$ cat src/rtl/calendar_display_scan_pkg.sv
// Shared constants for the calendar display scanner: page encoding, BCD digit values and
// 7-segment patterns. Page state is also the scanner's FSM state.
package calendar_display_scan_pkg;

   localparam int BCD_BIT_WIDTH = 4;

   localparam logic [BCD_BIT_WIDTH-1:0] BCD_0 = 4'd0;
   localparam logic [BCD_BIT_WIDTH-1:0] BCD_1 = 4'd1;
   localparam logic [BCD_BIT_WIDTH-1:0] BCD_2 = 4'd2;
   localparam logic [BCD_BIT_WIDTH-1:0] BCD_3 = 4'd3;
   localparam logic [BCD_BIT_WIDTH-1:0] BCD_4 = 4'd4;
   localparam logic [BCD_BIT_WIDTH-1:0] BCD_5 = 4'd5;
   localparam logic [BCD_BIT_WIDTH-1:0] BCD_6 = 4'd6;
   localparam logic [BCD_BIT_WIDTH-1:0] BCD_7 = 4'd7;
   localparam logic [BCD_BIT_WIDTH-1:0] BCD_8 = 4'd8;
   localparam logic [BCD_BIT_WIDTH-1:0] BCD_9 = 4'd9;

   typedef enum logic [1:0] {
      PAGE_HM = 2'd0,
      PAGE_MS = 2'd1,
      PAGE_MD = 2'd2,
      PAGE_YR = 2'd3
   } page_e;

   localparam logic [7:0] SEG_BLANK = 8'hFF;
   localparam logic [6:0] SEG_DASH  = 7'h3F;

   function automatic page_e next_page(input page_e p);
      return page_e'(p + 2'd1);
   endfunction

endpackage

$ cat src/rtl/calendar_display_scan_bcd_to_seg7.sv
// Combinational BCD to active-low 7-segment decoder ({g,f,e,d,c,b,a}).
// Non-decimal codes 10-15 render as a dash.
module bcd_to_seg7
   import calendar_display_scan_pkg::*;
(
   input  logic [BCD_BIT_WIDTH-1:0] bcd_i,
   output logic [6:0]               seg_o
);

   always_comb begin
      seg_o = SEG_DASH;
      case (bcd_i)
         BCD_0:   seg_o = 7'h40;
         BCD_1:   seg_o = 7'h79;
         BCD_2:   seg_o = 7'h24;
         BCD_3:   seg_o = 7'h30;
         BCD_4:   seg_o = 7'h19;
         BCD_5:   seg_o = 7'h12;
         BCD_6:   seg_o = 7'h02;
         BCD_7:   seg_o = 7'h78;
         BCD_8:   seg_o = 7'h00;
         BCD_9:   seg_o = 7'h10;
         default: seg_o = SEG_DASH;
      endcase
   end

endmodule

$ cat src/rtl/calendar_display_scan.sv
// Time-multiplexed 4-digit common-anode driver for the calendar counter (HH.MM, MM.SS, MO.DD, year).
// Define DISP_AUTO_ROTATE_EN to compile in automatic page rotation every ROTATE_FRAMES frames.
module calendar_display_scan
   import calendar_display_scan_pkg::*;
#(
   parameter int SCAN_DIV      = 25000,
   parameter int ROTATE_FRAMES = 1600
)
(
   input  logic                     clk,
   input  logic                     rst,
   input  logic [BCD_BIT_WIDTH-1:0] sec1,
   input  logic [BCD_BIT_WIDTH-1:0] sec0,
   input  logic [BCD_BIT_WIDTH-1:0] min1,
   input  logic [BCD_BIT_WIDTH-1:0] min0,
   input  logic [BCD_BIT_WIDTH-1:0] hour1,
   input  logic [BCD_BIT_WIDTH-1:0] hour0,
   input  logic [BCD_BIT_WIDTH-1:0] day1,
   input  logic [BCD_BIT_WIDTH-1:0] day0,
   input  logic [BCD_BIT_WIDTH-1:0] month1,
   input  logic [BCD_BIT_WIDTH-1:0] month0,
   input  logic [BCD_BIT_WIDTH-1:0] year2,
   input  logic [BCD_BIT_WIDTH-1:0] year1,
   input  logic [BCD_BIT_WIDTH-1:0] year0,
   input  logic                     page_next,
   output logic [7:0]               seg,
   output logic [3:0]               an,
   output logic [1:0]               page
);

   localparam int DIV_W = (SCAN_DIV > 1) ? $clog2(SCAN_DIV) : 1;
   localparam logic [DIV_W-1:0] DIV_LAST = DIV_W'(SCAN_DIV - 1);

   if (SCAN_DIV < 2 || ROTATE_FRAMES < 1) begin : g_bad_params
      $error("calendar_display_scan: SCAN_DIV must be >= 2 and ROTATE_FRAMES >= 1");
   end

   logic [DIV_W-1:0]  div_q, div_d;
   logic [1:0]        idx_q, idx_d;
   page_e             page_q, page_d;
   logic              pending_q, pending_d;
   logic              colon_q, colon_d;
   logic [BCD_BIT_WIDTH-1:0] sec0_q;
   // Index 0 = sec0 ... 12 = year2
   logic [12:0][BCD_BIT_WIDTH-1:0] snap_q, snap_d;
   logic [3:0]        an_q, an_d;
   logic [7:0]        seg_q, seg_d;

   logic              tick, boundary, auto_adv, advance;
   logic [BCD_BIT_WIDTH-1:0] digit;
   logic              blank, dp_lit;
   logic [6:0]        glyph;

`ifdef DISP_AUTO_ROTATE_EN
   localparam int FRAME_W = (ROTATE_FRAMES > 1) ? $clog2(ROTATE_FRAMES) : 1;
   localparam logic [FRAME_W-1:0] FRAME_LAST = FRAME_W'(ROTATE_FRAMES - 1);

   logic [FRAME_W-1:0] frame_q, frame_d;

   always_comb begin
      auto_adv = boundary && (frame_q == FRAME_LAST);
      frame_d  = frame_q;
      if (page_next) begin
         frame_d = '0;
      end else if (boundary) begin
         frame_d = auto_adv ? '0 : frame_q + FRAME_W'(1);
      end
   end

   always_ff @(posedge clk) begin
      if (rst) frame_q <= '0;
      else     frame_q <= frame_d;
   end
`else
   assign auto_adv = 1'b0;
`endif

   // Divider, slot index, page FSM, snapshot and colon next-state
   always_comb begin
      tick      = (div_q == DIV_LAST);
      boundary  = tick && (idx_q == 2'd3);
      div_d     = tick ? '0 : div_q + DIV_W'(1);
      idx_d     = tick ? idx_q + 2'd1 : idx_q;
      snap_d    = snap_q;
      page_d    = page_q;
      pending_d = pending_q | page_next;
      advance   = boundary && (pending_q || page_next || auto_adv);
      if (boundary) begin
         snap_d    = {year2, year1, year0, month1, month0, day1, day0,
                      hour1, hour0, min1, min0, sec1, sec0};
         pending_d = 1'b0;
      end
      if (advance) page_d = next_page(page_q);
      colon_d = colon_q ^ (sec0 != sec0_q);
   end

   // Digit selection for the current slot from the frozen snapshot
   always_comb begin
      digit  = '0;
      blank  = 1'b0;
      dp_lit = 1'b0;
      case (page_q)
         PAGE_HM: begin
            digit  = snap_q[2 + idx_q];
            dp_lit = (idx_q == 2'd2) && colon_q;
         end
         PAGE_MS: begin
            digit  = snap_q[idx_q];
            dp_lit = (idx_q == 2'd2);
         end
         PAGE_MD: begin
            digit  = snap_q[6 + idx_q];
            dp_lit = (idx_q == 2'd2);
         end
         default: begin
            if (idx_q == 2'd3) blank = 1'b1;
            else               digit = snap_q[10 + idx_q];
         end
      endcase
   end

   bcd_to_seg7 u_dec (
      .bcd_i (digit),
      .seg_o (glyph)
   );

   always_comb begin
      an_d  = ~(4'b0001 << idx_q);
      seg_d = blank ? SEG_BLANK : {~dp_lit, glyph};
   end

   always_ff @(posedge clk) begin
      if (rst) begin
         div_q     <= '0;
         idx_q     <= '0;
         page_q    <= PAGE_HM;
         pending_q <= 1'b0;
         snap_q    <= '0;
         colon_q   <= 1'b0;
         sec0_q    <= '0;
         an_q      <= 4'hF;
         seg_q     <= SEG_BLANK;
      end else begin
         div_q     <= div_d;
         idx_q     <= idx_d;
         page_q    <= page_d;
         pending_q <= pending_d;
         snap_q    <= snap_d;
         colon_q   <= colon_d;
         sec0_q    <= sec0;
         an_q      <= an_d;
         seg_q     <= seg_d;
      end
   end

   assign an   = an_q;
   assign seg  = seg_q;
   assign page = page_q;

endmodule

$ cat config.mk
export PLATFORM = ihp-sg13g2
export DESIGN_NAME = calendar_display_scan
export DESIGN_NICKNAME = d
export VERILOG_FILES = /design/src/rtl/calendar_display_scan_pkg.sv /design/src/rtl/calendar_display_scan_bcd_to_seg7.sv /design/src/rtl/calendar_display_scan.sv
export SDC_FILE = /design/constraint.sdc
export NUM_CORES = 1
export LEC_CHECK = 0
export ABC_AREA = 1
export ABC_CLOCK_PERIOD_IN_PS = 2900
export BUFFER_PORTS_ARGS = -buffer_cell sg13g2_buf_2
export CORE_MARGIN = 25
export CORE_UTILIZATION = 35
export CTS_BUF_LIST = sg13g2_buf_4
export DETAILED_ROUTE_END_ITERATION = 8
export GPL_ROUTABILITY_DRIVEN = 0
export HOLD_SLACK_MARGIN = 0.05
export PLACE_DENSITY = 0.52
export SETUP_SLACK_MARGIN = 0.02
export SLEW_MARGIN = 20
export SYNTH_ARGS = -nofsm -noshare
export SYNTH_HDL_FRONTEND = slang
export SYNTH_HIERARCHICAL = 1
export SYNTH_SLANG_ARGS = --single-unit
$ cat constraint.sdc
create_clock -name clk -period 2.9 [get_ports clk]
set_clock_uncertainty 0.2 [all_clocks]
set_input_delay 0.435 -clock clk [delete_from_list [all_inputs] [get_ports clk]]
set_output_delay 0.435 -clock clk [all_outputs]
set_load 0.05 [all_outputs]
==> impl_metrics.tcl, run 1 <==
set metrics [dict create \
    cp_max_fo 8 \
    irDropWorstVdd_mv 2.719 \
    postPlaceCellArea_sq_mm 0.008990 \
    wirelength_mm 15.48 \
    drt_first_iter_violations 171 \
    drive_above_1_share_pct 14.45 \
    violations "fanout limit" \
    finalHoldViolations 0 \
    cp.required_ns 2.88 \
    io_pins 69 \
    grt_pass1_wl_mm 24.34 \
    p_sw_uw 334.8 \
    fin_tns_setup_ns 0 \
    syn_to_final_growth_pct 20.23 \
    start_util_pct 36.33 \
    metal3_usage_pct 8.898 \
    combinationalPowerShare_pct 3.9 \
    stdcell_area_sq_mm 0.009275 \
    syn_avg_cell_area_sq_um 15.78 \
    port_buffers 68 \
    power.total_uw 2243 \
    ant_nets 0 \
    antennaDiodeCount 0 \
    path_class "reg2reg" \
    rsz0062_at_grt "no" \
    crit_arrival_ns 2.13 \
    p_int_uw 1907 \
    cts_root_buf "buf_4" \
    drv_fanout 1 \
    hold_slack_ns 0.08591 \
    clock_path_buffers 2 \
    rows 38 \
    share_seq_of_total_power_pct 73.9 \
    cts_hold_buf 0 \
    finalCriticalPeriod_ns 2.154 \
    antenna_found_initial 0 \
    die_h_um 198.5 \
    die_area_sq_mm 0.03939 \
    coreArea_sq_mm 0.02124 \
    cts_num_sinks 89 \
    relSlewSlack_pct 87.70 \
    insertion_delay_ns 0.30 \
    overflow 0 \
    clk_pin_slew_ns 0.05 \
    metal4_usage_pct 0 \
    ys_ff_latch 89 \
    leakage_uw 0.7644 \
    wl_per_cell_um 22.83 \
    dp_slack_ns 0.7344 \
    n_tap_cell 0 \
    synth.cell_area_sq_mm 0.007715 \
    grt.metal2_usage_pct 13.70 \
    num-nets-final 728 \
    tightest_slew_ns 0.3083 \
    wl_metal2_mm 8.359 \
    outcome "finished with violations" \
    cts_tree "built" \
    busiest_layer "Metal2" \
    wl_metal3_mm 7.010 \
    fmax_ghz 0.4643 \
    via_per_inst 5.236 \
    dp_hpwl_mm 12.62 \
    first_pass_iters 4 \
    syn_inst 489 \
    worst_slack_ns 0.7463 \
    worst_hold_path_type "reg2reg" \
    finalCritPeriodShare_pct 74.26 \
    ys.flop_type "dfrbpq_1" \
    drc 0 \
    vias 3550 \
    yosys_warnings 4 \
    pwr-share-clk_pct 22.2 \
    die-width_um 198.5 \
    swShare_pct 14.93 \
    yosysSeqAreaShare_pct 56.52 \
    slew_viol_final 0 \
    synth_cell_types 32 \
    max-cap-violations 0 \
    dr_wl_metal4_um 109 \
    post-cts-setup-buffer-count 0 \
    grt_pass1_vias 3771 \
    numCtsBuffers 17 \
    setup_viol 0 \
    cts_resized 0 \
    grt_max_degree 17 \
    grt_usage_pct 5.522 \
    powerDensity_mw_per_mm2 241.8 \
    htree_num_levels 4 \
    cp-start-kind "flop" \
    endpoint_kind "flop" \
]
[sequential cells by signal, summed over array words and instances (netlist names)]
signal     flops
div_q         15
pending_q      1
colon_q        1
snap_q        52
idx_q          2
sec0_q         4
page           2
seg            8
an             4
[cell families (layout without fill, tap and decap cells)]
kind of cell	Yosys count	after routing	synth area share, %
buffers and inverters	108	209	8.844
xor gates and xnor gates	5	5	0.9408
and+or+nand+nor	135	135	14.98
other	1	89	0.09408
AOI/OAI and AO/OA	151	151	18.62
DFF	89	89	56.52
[final timing paths]
kind	startpoint	end	slack, ns	cells past startpoint
max	div_q[0]	snap_q[6]	0.75	12
min	div_q[0]	div_q[0]	0.09	1
max reg2reg	div_q[0]	snap_q[6]	0.75	12
min reg2reg	div_q[0]	div_q[0]	0.09	1
[cells in the mapped netlist (2+ instances only)]
| cell | instances | area share (%) |
|---|---|---|
| nor4_1 | 3 | 0.42 |
| nand4_1 | 2 | 0.28 |
| nand3_1 | 8 | 0.94 |
| inv_1 | 83 | 5.9 |
| nand2_1 | 45 | 4.2 |
| a21o_1 | 2 | 0.33 |
| xnor2_1 | 3 | 0.56 |
| buf_2 | 5 | 0.59 |
| nand2b_1 | 8 | 0.94 |
| nand2_2 | 5 | 0.71 |
| nor2_1 | 31 | 2.9 |
| a221oi_1 | 3 | 0.56 |
| buf_4 | 5 | 0.94 |
| or4_1 | 3 | 0.56 |
| a21oi_1 | 65 | 7.6 |
| nor3_2 | 3 | 0.64 |
| a22oi_1 | 21 | 3.0 |
| o21ai_1 | 59 | 6.9 |
| nor3_1 | 15 | 1.8 |
| xor2_1 | 2 | 0.38 |
| nor2b_1 | 7 | 0.82 |
| buf_1 | 13 | 1.2 |
| dfrbpq_1 | 89 | 57 |
[metrics by stage]
step / util [%] / std cells
floorplan: - / 577
global placement: 42.34 / 654
detailed placement: 42.34 / 654
CTS: 43.68 / 678
global route: 43.68 / 678
finish: 43.68 / 678
[power groups by stage]
stage	combinational (uW)	clock (uW)	sequential, uW
6_report	87.8	499	1660
4_1_cts	87.8	519	1660
3_3_place_gp	86.7	0	1680
2_1_floorplan	38.3	0	1690
3_5_place_dp	87.6	0	1680
5_1_grt	99.3	568	1650
[layer usage]
layer	up-vias	part of all wire, %
Metal5	-	0
Metal2	1556	54
Metal1	1967	-
Metal4	0	0.70
Metal3	27	45
[placed cells by master (no fill, tap or decap)]
master,n
nor3_2,3
inv_2,1
tiehi,89
nor2_1,31
nand2b_1,8
xnor2_1,3
nand3_1,8
nand2_1,45
xor2_1,2
inv_1,90
a22oi_1,21
nand4_1,2
buf_4,17
nand2b_2,1
or4_1,3
or2_1,1
a21oi_2,1
and2_1,1
a21oi_1,65
o21ai_1,59
buf_2,68
nor3_1,15
nor4_1,3
a221oi_1,3
nand2_2,5
buf_1,32
a21o_1,2
dfrbpq_1,89
nor2b_2,1
or3_1,1
nor2b_1,7
inv_4,1
[worst max-delay path, cell delays in order (launching register included)]
cell	delay (ns)
dfrbpq_1	0.21
nand2_2	0.09
nor2_1	0.10
nand2_1	0.13
nor4_1	0.24
nand2_1	0.13
nor2_1	0.14
inv_1	0.07
buf_1	0.18
buf_1	0.19
buf_1	0.17
o21ai_1	0.13
a21oi_1	0.05
[cell type report]
cell class              count  area, sq um
clock buffers              17        246.8
clock inverters             7        38.10
fillers                  1381        11960
inverters                  85        469.9
multi-input cells         291         2665
flip-flops and latches     89         4360
tie cells                  89        645.9
repair buffers            100        849.1
Power figures use the tool's default switching activity.
==> run 2: changes to the inputs <==
Settings changed: ABC_CLOCK_PERIOD_IN_PS 2900 to 1800, PLACE_DENSITY 0.52 to 0.54.
Clock period 2.9 ns to 1.8 ns, I/O delays scaled along.
==> impl_metrics.tcl, run 2 (synthesized netlist as in run 1, its figures left out) <==
set metrics [dict create \
    path_cells "nand2_2 -> buf_1 -> nor3_2 -> nand4_1 -> buf_2 -> nor3_2 -> nand3_1 -> nor3_2 -> nand2_2 -> nand2_2 -> nor2b_2" \
    drc 0 \
    io_pins 69 \
    htree_num_levels 4 \
    outcome "finished with violations" \
    clock_path_buffers 2 \
    clk_pin_slew_ns 0.05 \
    finalHoldViolations 0 \
    die-width_um 198.5 \
    hold_slack_ns 0.07261 \
    violations "fanout limit" \
    cts_tree "built" \
    top_register "snap_q" \
    antennaDiodeCount 0 \
    die_h_um 198.5 \
    cts_num_sinks 89 \
    wirelength_mm 16.10 \
    num-nets-final 815 \
    finalCriticalPeriod_ns 1.687 \
    overflow 0 \
    numCtsBuffers 17 \
    worst_slack_ns 0.1134 \
    relSlewSlack_pct 88.89 \
    slew_viol_final 0 \
    setup_viol 0 \
    worst_path_largest_cell_delay_ns 0.20 \
    cp_top_family "simple AND/OR/NAND/NOR gates" \
    grt_pass1_wl_mm 25.41 \
    worst_hold_path_type "reg2reg" \
    rows 38 \
    dp_slack_ns 0.01936 \
    drv_fanout 1 \
    layout_commonest_cell "tiehi" \
    crit_arrival_ns 1.67 \
    rsz0062_at_grt "yes" \
    ant_nets 0 \
    powerDensity_mw_per_mm2 345.7 \
    endpoint_kind "flop" \
    wl_per_cell_um 21.04 \
    cp.required_ns 1.78 \
    grt_pass1_vias 4008 \
    irDropWorstVdd_mv 4.975 \
    drt_first_iter_violations 212 \
    finalCritPeriodShare_pct 93.70 \
    coreArea_sq_mm 0.02124 \
    max-cap-violations 0 \
    cp.depth 11 \
    cp_max_fo 4 \
    antenna_found_initial 0 \
    drive_above_1_share_pct 17.78 \
    leakage_uw 0.7118 \
    syn_to_final_growth_pct 37.96 \
    fmax_ghz 0.5929 \
    port_buffers 68 \
    start_util_pct 36.33 \
    cts_root_buf "buf_4" \
    n_tap_cell 0 \
    hold_path_depth 1 \
    die_area_sq_mm 0.03939 \
    insertion_delay_ns 0.30 \
    largest_register_ffs 52 \
    dp_hpwl_mm 12.70 \
    cp_num_buf_inv 2 \
    grt_usage_pct 5.693 \
    first_pass_iters 4 \
    path_class "reg2reg" \
    vias 3786 \
    cp-start-kind "flop" \
    tightest_slew_ns 0.2786 \
    cp_slowest_cell "dfrbpq_2" \
    via_per_inst 4.949 \
    layout_common_cells "tiehi, dfrbpq_1, inv_1" \
    rr_worst_depth 11 \
    grt_max_degree 17 \
]
==> run 2: final timing paths <==
| path | from | to | slack, ns |
|---|---|---|---|
| max | div_q[0] | div_q[14] | 0.11 |
| min | div_q[0] | div_q[0] | 0.07 |
| max reg2reg | div_q[0] | div_q[14] | 0.11 |
| min reg2reg | div_q[0] | div_q[0] | 0.07 |
==> run 2: report_power, final <==
| group | total [uW] | switching (uW) | internal [uW] |
|---|---|---|---|
| registers | 2670 | 4.50 | 2660 |
| clock network | 792 | 436 | 356 |
| logic | 218 | 99.7 | 118 |
| total | 3680 | 540 | 3140 |
==> run 2: cell type report <==
cell class,instances,area [sq um]
tie,89,645.9
sequential,89,4365
timing repair buffer,187,2170
multi-input combinational,291,2694
clock inverter,7,38.10
clock buffer,17,246.8
inverter,85,482.6
fill,1284,10590
==> run 2: layer usage <==
| layer | wire, um | vias to the layer above | track usage (%) |
|---|---|---|---|
| Metal1 | - | 2144 | - |
| Metal2 | 8908 | 1604 | 14.54 |
| Metal3 | 6910 | 38 | 8.846 |
| Metal4 | 278 | 0 | 0 |
| Metal5 | 0 | - | 0 |
==> run 2: through the flow <==
stage | setup TNS [ns] | area (sq um) | power [uW] | instances | utilization (%)
after global routing | -0.02473 | 10640 | 3809 | 765 | 50.12
after floorplan | 0 | 8354 | 2779 | 577 | -
after CTS | 0 | 10460 | 3714 | 754 | 49.27
after global placement | 0 | 9295 | 2847 | 676 | 43.77
final | 0 | 10640 | 3680 | 765 | 50.12
after detailed placement | 0 | 9295 | 2849 | 676 | 43.77
==> run 2: repair_timing <==
action                                 CTS  global route
setup buffers                            0            11
setup endpoints to repair                3            64
hold buffers                            54             0
endpoints found under the hold margin   59             0
pin swaps                                1            16
gates resized for setup                  1            24
==> run 3: changes to the inputs <==
Settings changed: CTS_CLUSTER_DIAMETER set to 60, MAX_ROUTING_LAYER set to Metal4.
==> impl_metrics.tcl, run 3 (synthesized netlist as in run 1, its figures left out) <==
set metrics [dict create \
    finalHoldViolations 0 \
    cts_num_sinks 89 \
    start_util_pct 36.33 \
    cp_max_fo 4 \
    holdPathEnd "div_q[0]" \
    max-cap-violations 0 \
    antennaDiodeCount 0 \
    die-width_um 198.5 \
    grt_pass1_vias 4020 \
    busiest_layer "Metal2" \
    slew_viol_final 0 \
    n_tap_cell 0 \
    violations "fanout limit" \
    hold_slack_ns 0.07284 \
    finalCriticalPeriod_ns 1.688 \
    leakage_uw 0.7118 \
    irDropWorstVdd_mv 4.953 \
    syn_to_final_growth_pct 37.96 \
    rr_worst_depth 11 \
    grt_max_degree 17 \
    layout_commonest_cell "tiehi" \
    fmax_ghz 0.5924 \
    hold_path_depth 1 \
    fin_tns_setup_ns 0 \
    cts_tree "built" \
    rsz0062_at_grt "yes" \
    powerDensity_mw_per_mm2 345.6 \
    largest_register_ffs 52 \
    metal4_usage_pct 0 \
    r2r-start "div_q[0]" \
    worst_hold_path_type "reg2reg" \
    grt_pass1_wl_mm 25.57 \
    wl_metal3_mm 6.907 \
    drt_first_iter_violations 181 \
    tightest_slew_ns 0.2933 \
    vias 3800 \
    wl_per_cell_um 21.06 \
    num-nets-final 815 \
    reg2reg_setup_slack_ns 0.11 \
    wirelength_mm 16.11 \
    cts_root_buf "buf_4" \
    rows 38 \
    setup_viol 0 \
    ant_nets 0 \
    dr_wl_metal4_um 375 \
    drc 0 \
    dp_hpwl_mm 12.70 \
    finalCritPeriodShare_pct 93.77 \
    grt.metal2_usage_pct 14.69 \
    die_area_sq_mm 0.03939 \
    metal3_usage_pct 8.811 \
    clock_path_buffers 2 \
    io_pins 69 \
    port_buffers 68 \
    endpoint_kind "flop" \
    outcome "finished with violations" \
    crit_arrival_ns 1.67 \
    insertion_delay_ns 0.30 \
    antenna_found_initial 0 \
    wl_metal2_mm 8.828 \
    via_per_inst 4.967 \
    layout_common_cells "tiehi, dfrbpq_1, inv_1" \
    cp.required_ns 1.78 \
    path_class "reg2reg" \
    drv_fanout 1 \
    numCtsBuffers 17 \
    coreArea_sq_mm 0.02124 \
    regToRegEndpoint "div_q[14]" \
    top_register "snap_q" \
    drive_above_1_share_pct 17.78 \
    holdCritStartpoint "div_q[0]" \
    relSlewSlack_pct 88.30 \
    overflow 0 \
    cp-start-kind "flop" \
    first_pass_iters 5 \
    startpoint "div_q[0]" \
    clk_pin_slew_ns 0.05 \
    die_h_um 198.5 \
    htree_num_levels 4 \
    grt_usage_pct 7.917 \
]
-- run 3: cell counts in the layout (fill, tap and decap cells not counted) --
Identical to the previous run, type by type.
-- run 3: critical path: stages (launching register included) --
cell      delay, ns
dfrbpq_2       0.20
nand2_2        0.05
buf_1          0.10
nor3_2         0.11
nand4_1        0.11
buf_2          0.12
nor3_2         0.12
nand3_1        0.16
nor3_2         0.18
nand2_2        0.08
nand2_2        0.04
nor2b_2        0.09
-- run 3: power breakdown --
group	switching (uW)	internal [uW]
combinational	99.5	118
sequential	4.52	2670
clock	434	356
total	538	3140
-- run 3: what timing repair did --
item	CTS	global route
pin swaps	1	16
gates resized for setup	1	24
setup buffers	0	11
hold buffers	54	0
hold endpoints to repair	59	0
setup endpoints to repair	3	64
-- run 3: metrics by stage --
| stage | setup WS (ns) | total power (uW) | utilization (%) | instances | instance area [sq um] |
|---|---|---|---|---|---|
| detailed placement | 0.01936 | 2849 | 43.77 | 676 | 9295 |
| CTS | 0.02439 | 3714 | 49.27 | 754 | 10460 |
| global placement | 0.05205 | 2847 | 43.77 | 676 | 9295 |
| global route | -0.02520 | 3811 | 50.12 | 765 | 10640 |
| floorplan | 0.1775 | 2779 | - | 577 | 8354 |
| finish | 0.1121 | 3678 | 50.12 | 765 | 10640 |
-- run 3: per-layer routing --
layer	vias up	share of wire (%)
Metal4	0	2.3
Metal1	2147	-
Metal5	-	0
Metal2	1609	55
Metal3	44	43
-- run 3: final cells by class --
type,instances,area (sq um)
multi-input cells,291,2694
clock inverters,7,38.10
flip-flops and latches,89,4365
tie cells,89,645.9
clock buffers,17,246.8
fillers,1284,10590
repair buffers,187,2170
inverters,85,482.6
-- run 3: how the worst max path moves through the flow --
stage	end	slack, ns	cells past startpoint
after detailed placement	seg[2]	0.02	8
after global placement	seg[5]	0.05	8
final	div_q[14]	0.11	11
after CTS	seg[2]	0.02	12
after floorplan	seg[0]	0.18	10
after global routing	div_q[14]	-0.03	11
